$ cat config.mk
export PLATFORM = ihp-sg13g2
export DESIGN_NAME = ram_sequencer
export DESIGN_NICKNAME = d
export VERILOG_FILES = /design/src/rtl/ram_seq_pkg.sv /design/src/rtl/ram_sequencer.sv
export SDC_FILE = /design/constraint.sdc
export NUM_CORES = 1
export LEC_CHECK = 0
export ABC_AREA = 0
export BUFFER_PORTS_ARGS = -buffer_cell sg13g2_buf_4
export CORE_AREA = 20 20 83 86
export CTS_BUF_LIST = sg13g2_buf_16
export DETAILED_ROUTE_END_ITERATION = 10
export DIE_AREA = 0 0 103 106
export PLACE_DENSITY_LB_ADDON = 0.05
export SLEW_MARGIN = 20
export SYNTH_ARGS = -nofsm -noshare
export SYNTH_HDL_FRONTEND = slang
export SYNTH_SLANG_ARGS = --single-unit
$ cat constraint.sdc
create_clock -name clk -period 1.2 [get_ports clk]
set_input_delay 0 -clock clk [delete_from_list [all_inputs] [get_ports clk]]
set_output_delay 0 -clock clk [all_outputs]
set_load 0.01 [all_outputs]
$ cat src/rtl/ram_seq_pkg.sv
// Shared definitions for the RAM sequencer: the state encoding used by the
// sequencer and visible to anything that needs to decode its state.
package ram_seq_pkg;

    typedef enum logic [1:0] {
        IDLE  = 2'd0,
        CLEAR = 2'd1,
        LOAD  = 2'd2,
        DUMP  = 2'd3
    } state_e;

endpackage

$ cat src/rtl/ram_sequencer.sv
// RAM sequencer: walks an external async-read RAM from address 0 to 2^A-1
// to zero-fill it, fill it from a valid/ready input stream, or stream its
// contents out through a valid/ready output. One operation at a time; a
// single-cycle done pulse marks completion.
module ram_sequencer
    import ram_seq_pkg::*;
#(
    parameter int A = 4,
    parameter int D = 4
) (
    input  logic         clk,
    input  logic         rst_n,
    input  logic         start_clear,
    input  logic         start_load,
    input  logic         start_dump,
    input  logic [D-1:0] in_data,
    input  logic         in_valid,
    output logic         in_ready,
    output logic [D-1:0] out_data,
    output logic         out_valid,
    input  logic         out_ready,
    output logic         busy,
    output logic         done,
    output logic [A-1:0] mem_addr,
    output logic [D-1:0] mem_wdata,
    output logic         mem_we,
    input  logic [D-1:0] mem_rdata
);

    state_e         state_q, state_d;
    logic [A-1:0]   ptr_q, ptr_d;
    logic           done_q, done_d;
    logic           last;

    // The terminating step of every operation happens at the top address.
    assign last      = (ptr_q == {A{1'b1}});
    assign busy      = (state_q != IDLE);
    assign done      = done_q;
    assign mem_addr  = ptr_q;
    // Dump data comes straight from the RAM; it holds under backpressure
    // because the pointer does not move until the transfer completes.
    assign out_data  = mem_rdata;

    // State, pointer and done-pulse registers with synchronous reset.
    always_ff @(posedge clk) begin
        // NOTE: sequential state uses non-blocking assignments so every
        // register samples the pre-edge values of its neighbours.
        if (!rst_n) begin
            state_q <= IDLE;
            ptr_q   <= '0;
            done_q  <= 1'b0;
        end else begin
            state_q <= state_d;
            ptr_q   <= ptr_d;
            done_q  <= done_d;
        end
    end

    // Next-state, pointer advance and handshake/RAM outputs.
    always_comb begin
        // NOTE: every output of this block gets a default first so no path
        // leaves one unassigned and infers a latch.
        state_d   = state_q;
        ptr_d     = ptr_q;
        done_d    = 1'b0;
        in_ready  = 1'b0;
        out_valid = 1'b0;
        mem_we    = 1'b0;
        mem_wdata = '0;

        unique case (state_q)
            IDLE: begin
                // Clear wins over load, load wins over dump.
                if (start_clear) begin
                    state_d = CLEAR;
                    ptr_d   = '0;
                end else if (start_load) begin
                    state_d = LOAD;
                    ptr_d   = '0;
                end else if (start_dump) begin
                    state_d = DUMP;
                    ptr_d   = '0;
                end
            end

            CLEAR: begin
                mem_we = 1'b1;
                ptr_d  = ptr_q + A'(1);
                if (last) begin
                    state_d = IDLE;
                    done_d  = 1'b1;
                end
            end

            LOAD: begin
                in_ready  = 1'b1;
                mem_wdata = in_data;
                if (in_valid) begin
                    mem_we = 1'b1;
                    ptr_d  = ptr_q + A'(1);
                    if (last) begin
                        state_d = IDLE;
                        done_d  = 1'b1;
                    end
                end
            end

            DUMP: begin
                out_valid = 1'b1;
                if (out_ready) begin
                    ptr_d = ptr_q + A'(1);
                    if (last) begin
                        state_d = IDLE;
                        done_d  = 1'b1;
                    end
                end
            end

            default: state_d = IDLE;
        endcase
    end

endmodule

== After elaboration in Yosys (flattened, before gate mapping) ==
Index checks and enable logic that the tools add are counted.

* Flip-flop bits (word level): 7
* Bits of input ports: 15
* Output and inout bits: 17
* Logic and storage cells: 36

* $add $sub $neg: 1
* Eq/ne operators: 7
* Mux-type cells: 22
* Reductions and logical operators: 3

{| class="wikitable"
|+ Operators by type and width
! cell !! count
|-
| 4-bit two-way mux || 6
|-
| 4-bit one-hot mux with 4 select lines || 1
|-
| 2-bit two-way mux || 6
|-
| 2-bit one-hot mux with 4 select lines || 1
|-
| 1-bit two-way mux || 6
|-
| 4-bit by 1-bit adder with 4-bit output, second input constant || 1
|-
| 2-bit == test, second input constant || 2
|-
| 4-bit == test, second input constant || 1
|-
| 2-bit != test, second input constant || 2
|-
| 4-bit != test, second input constant || 1
|-
| 1-bit one-hot mux with 3 select lines || 1
|-
| 3-bit AND reduction || 1
|-
| 2-bit by 1-bit == test with 1-bit output, second input constant || 1
|-
| 2-bit zero test || 1
|-
| 1-bit one-hot mux with 2 select lines || 1
|-
| 2-bit nonzero test || 1
|}

== Logic depth before layout (Yosys ltp) ==
* Depth in word-level cells: 4
* Depth in mapped cells: 4
* Mapped depth without buffers: 4

== Worst setup path before layout ==
Ideal clock, no wire load.

* Path type: reg2reg
* From: reg state_q[0]
* To: reg ptr_q[1] (netlist: mem_addr[1])
* Library setup time: 0.127 ns
* Arrival: 0.675 ns
* Required time: 1.073 ns
* Setup slack: 0.398 ns
* Stages on the path, launching flop included: 5
* Buffers on the path: 0
* Period minus slack after synthesis: 0.802 ns
* Path through: dfrbpq_1 or2_1 nor4_2 o21ai_1 a22oi_1

* Longest elaborated chain between the ends: 3
* Elaborated cells between the ends (all ways): 9
* Classes of those cells: eq/ne (6); mux (1); reduce/logical (2)

{| class="wikitable"
|+ Ends and longest elaborated chain
! element !! RTL line !! RTL
|-
| from (decl) || ram_sequencer.sv:30 || <nowiki>state_e state_q, state_d;</nowiki>
|-
| from (signal assigned) || ram_sequencer.sv:53 || <nowiki>state_q <= state_d;</nowiki>
|-
| 2-bit == test or 2-bit zero test (tied branches) || ram_sequencer.sv:71 || <nowiki>unique case (state_q)</nowiki>
|-
| 2-bit != test (no source line) or 4-bit != test (tied branches) || -- ||
|-
| 3-bit AND reduction (no source line) || -- ||
|-
| to (signal assigned) || ram_sequencer.sv:54 || <nowiki>ptr_q <= ptr_d;</nowiki>
|-
| to (decl) || ram_sequencer.sv:31 || <nowiki>logic [A-1:0] ptr_q, ptr_d;</nowiki>
|}

Several ways; a longest one is shown, not always the timed one.
A chain may end at the register's enable or synchronous reset.

== Worst setup path after layout ==
* From: reg state_q[1]
* To: out mem_we

* Longest elaborated chain between the ends: 2
* Elaborated cells between the ends (all ways): 3
* Classes of those cells: eq/ne (2); mux (1)

{| class="wikitable"
|+ Ends and longest elaborated chain
! element !! RTL line !! RTL
|-
| 2-bit == test or 2-bit by 1-bit == test with 1-bit output (tied branches) || ram_sequencer.sv:71 ||
|-
| 1-bit one-hot mux with 2 select lines (*) || ram_sequencer.sv:71 ||
|-
| to (decl) || ram_sequencer.sv:26 || <nowiki>output logic mem_we,</nowiki>
|}

Mark *: on every way between the ends. The rest lies on a longest branch, timed or not.

==> impl_metrics.tcl <==
set metrics [dict create \
    grt_remaining_overflow 0 \
    ys_ff_latch 7 \
    p_switching_w 0.000211 \
    cts-root-buf "buf_16" \
    drc 0 \
    die-area_sq_mm 0.0109 \
    power.density_mw_per_mm2 802 \
    fmax_mhz 1070 \
    startpoint "state_q[1]" \
    arrival_ns 0.93 \
    grt_usage 0.0270 \
    cp-end-kind "output port" \
    status "completed" \
    route.metal3.wl_um 1010 \
    clock_sinks 7 \
    htree_levels 1 \
    wl_metal2_um 963 \
    rsz0062_at_grt "false" \
    finalNetCount 108 \
    ys.flop_type "dfrbpq_1" \
    clock_skew_ns 0.00167 \
    tightest_slew_ns 0.223 \
    path_class "register to output port" \
    via_per_inst 5.05 \
    die_h_um 106 \
    synth_cell_type_count 20 \
    dieWidth_um 103 \
    tap_cells 0 \
    yosys.area.top_type_share 0.411 \
    yosysSeqAreaShare 0.411 \
    globalplace.congestion 0.500 \
    relSlewSlack 0.911 \
    areaGrowthSynthToFinish_pct 58.7 \
    start_util 0.221 \
    grt_pass1_wl_um 3060 \
    tns_ns 0 \
    p_leak_nw 161 \
    final_cell_mix "buf_4 (23), inv_1 (9), o21ai_1 (8)" \
    nFillCells 260 \
    dp.final_hpwl_um 1700 \
    layout-drive-gt1-share 0.315 \
    synthesis.area_sq_um 835 \
    io_pins 32 \
    finalWirelength_um 1990 \
    yosys.area.top_type "dfrbpq_1" \
    antenna_found_initial 0 \
    vias 465 \
    r2r_cells 4 \
    avgSynthCellArea_sq_um 13.2 \
    numPortBuffers 23 \
    postCtsSetupBuffers 0 \
    multi_input_area_sq_um 412 \
    yosys_warnings 1 \
    clk_path_buf_depth 2 \
    grt_max_degree 9 \
    power.share.clock 0.433 \
    worst_setup_path_start_kind "register" \
    wl_per_cell_um 21.7 \
    clkLatencyLatePin_ns 0.12 \
    seq_area_sq_um 343 \
    wl_metal4_um 15 \
    core_region_area_sq_mm 0.00377 \
    hold_buffers 0 \
    crit_path_end "mem_we" \
    post_cts_resized 0 \
    finalCritPeriodShare 0.779 \
    combPwrFrac 0.177 \
    intPower_w 0.000851 \
    ant_nets 0 \
    netlist_instances 63 \
    cap_violations 0 \
    worst-path-max-fanout 7 \
    post-route-min-period_ns 0.935 \
    cts_tree "done" \
    ys_top_cells_by_area "dfrbpq_1 (41%), o21ai_1 (8.7%), a21oi_1 (6.5%), inv_1 (5.2%), nor2_1 (5.2%)" \
    rrSetupSlack_ns 0.30 \
    p_sw_frac 0.199 \
    n_antenna_cell 0 \
    worstReg2RegEnd "mem_addr[1]" \
    layout_commonest_cell "buf_4" \
    cp.required_ns 1.20 \
    clk_pin_slew_worst_paths_ns 0.02 \
    vdd_ir_drop_max_uv 2780 \
    r2r_start "state_q[0]" \
    top_layer "Metal4" \
    holdCritPathClass "input pin to output port" \
    pwr-share-seq 0.391 \
    grt_pass1_vias 512 \
    drtPass1Iterations 4 \
    hold_violations 0 \
    hold_slack_ns 0.0000139 \
    drv_fanout 0 \
    drt-initial-drc-count 25 \
    cts_buffers 3 \
    slew_violations 0 \
    fp-row-count 16 \
    finalSetupViolations 0 \
]
## metal layers
metal	track usage	vias up
Metal5	0	-
Metal4	0.00138	0
Metal3	0.0504	8
Metal2	0.0570	192
Metal1	-	265
## power groups by stage
stage / logic [W] / registers, W / clock network (W)
finish: 0.000188 / 0.000415 / 0.000460
global route: 0.000209 / 0.000421 / 0.000474
CTS: 0.000193 / 0.000416 / 0.000465
detailed placement: 0.000192 / 0.000418 / 0
global placement: 0.000195 / 0.000417 / 0
floorplan: 0.0000826 / 0.000416 / 0
## cells in the mapped netlist (all sizes together) (2+ instances only)
master,number
a21oi,6
a22oi,3
and2,4
buf,4
dfrbpq,7
inv,8
nand2,2
nand3,3
nor2,7
nor2b,2
nor3,2
o21ai,8
## critical path, cell delays in order (launching register included)
cell	delay (ns)
dfrbpq_1	0.23
inv_1	0.12
nor2_1	0.19
nand2_1	0.09
o21ai_1	0.06
buf_4	0.13
## cell type report
type                       count  share of cell area
sequential                     7               0.259
tie                            7              0.0384
clock inverter                 1             0.00411
multi-input combinational     43               0.311
inverter                       8              0.0329
timing repair buffer          23               0.252
clock buffer                   3               0.103
## through the flow
stage,std cells,total power [W],util,cell area (sq um),setup WS [ns]
floorplan,69,0.000499,-,878,0.398
global placement,88,0.000612,0.313,1180,0.291
detailed placement,88,0.000611,0.313,1180,0.300
CTS,92,0.00107,0.351,1320,0.240
global route,92,0.00110,0.351,1320,0.153
finish,92,0.00106,0.351,1320,0.265
## cell families after synthesis
kind of cell    Yosys count  synth area share
compound gates           17             0.191
mux                       1            0.0239
buf+inv                  12            0.0870
flops                     7             0.411
other cells               1           0.00870
simple gates             25             0.278
## registers in the layout (all words and copies together), names as in the netlist
| name | flops |
|---|---|
| mem_addr | 4 |
| state_q | 2 |
| done | 1 |
## worst min path at each step
stage / start / end / slack (ns) / depth (start not counted)
5_1_grt: mem_rdata[1] / out_data[1] / 0.00008 / 0
4_1_cts: mem_rdata[2] / out_data[2] / 0.00005 / 0
3_3_place_gp: mem_rdata[2] / out_data[2] / 0.00005 / 0
3_5_place_dp: mem_rdata[2] / out_data[2] / 0.00005 / 0
6_report: mem_rdata[2] / out_data[2] / 0.00001 / 0
2_1_floorplan: mem_rdata[0] / out_data[0] / 0.07 / 1
No activity file was read; power rests on OpenSTA's default activity.
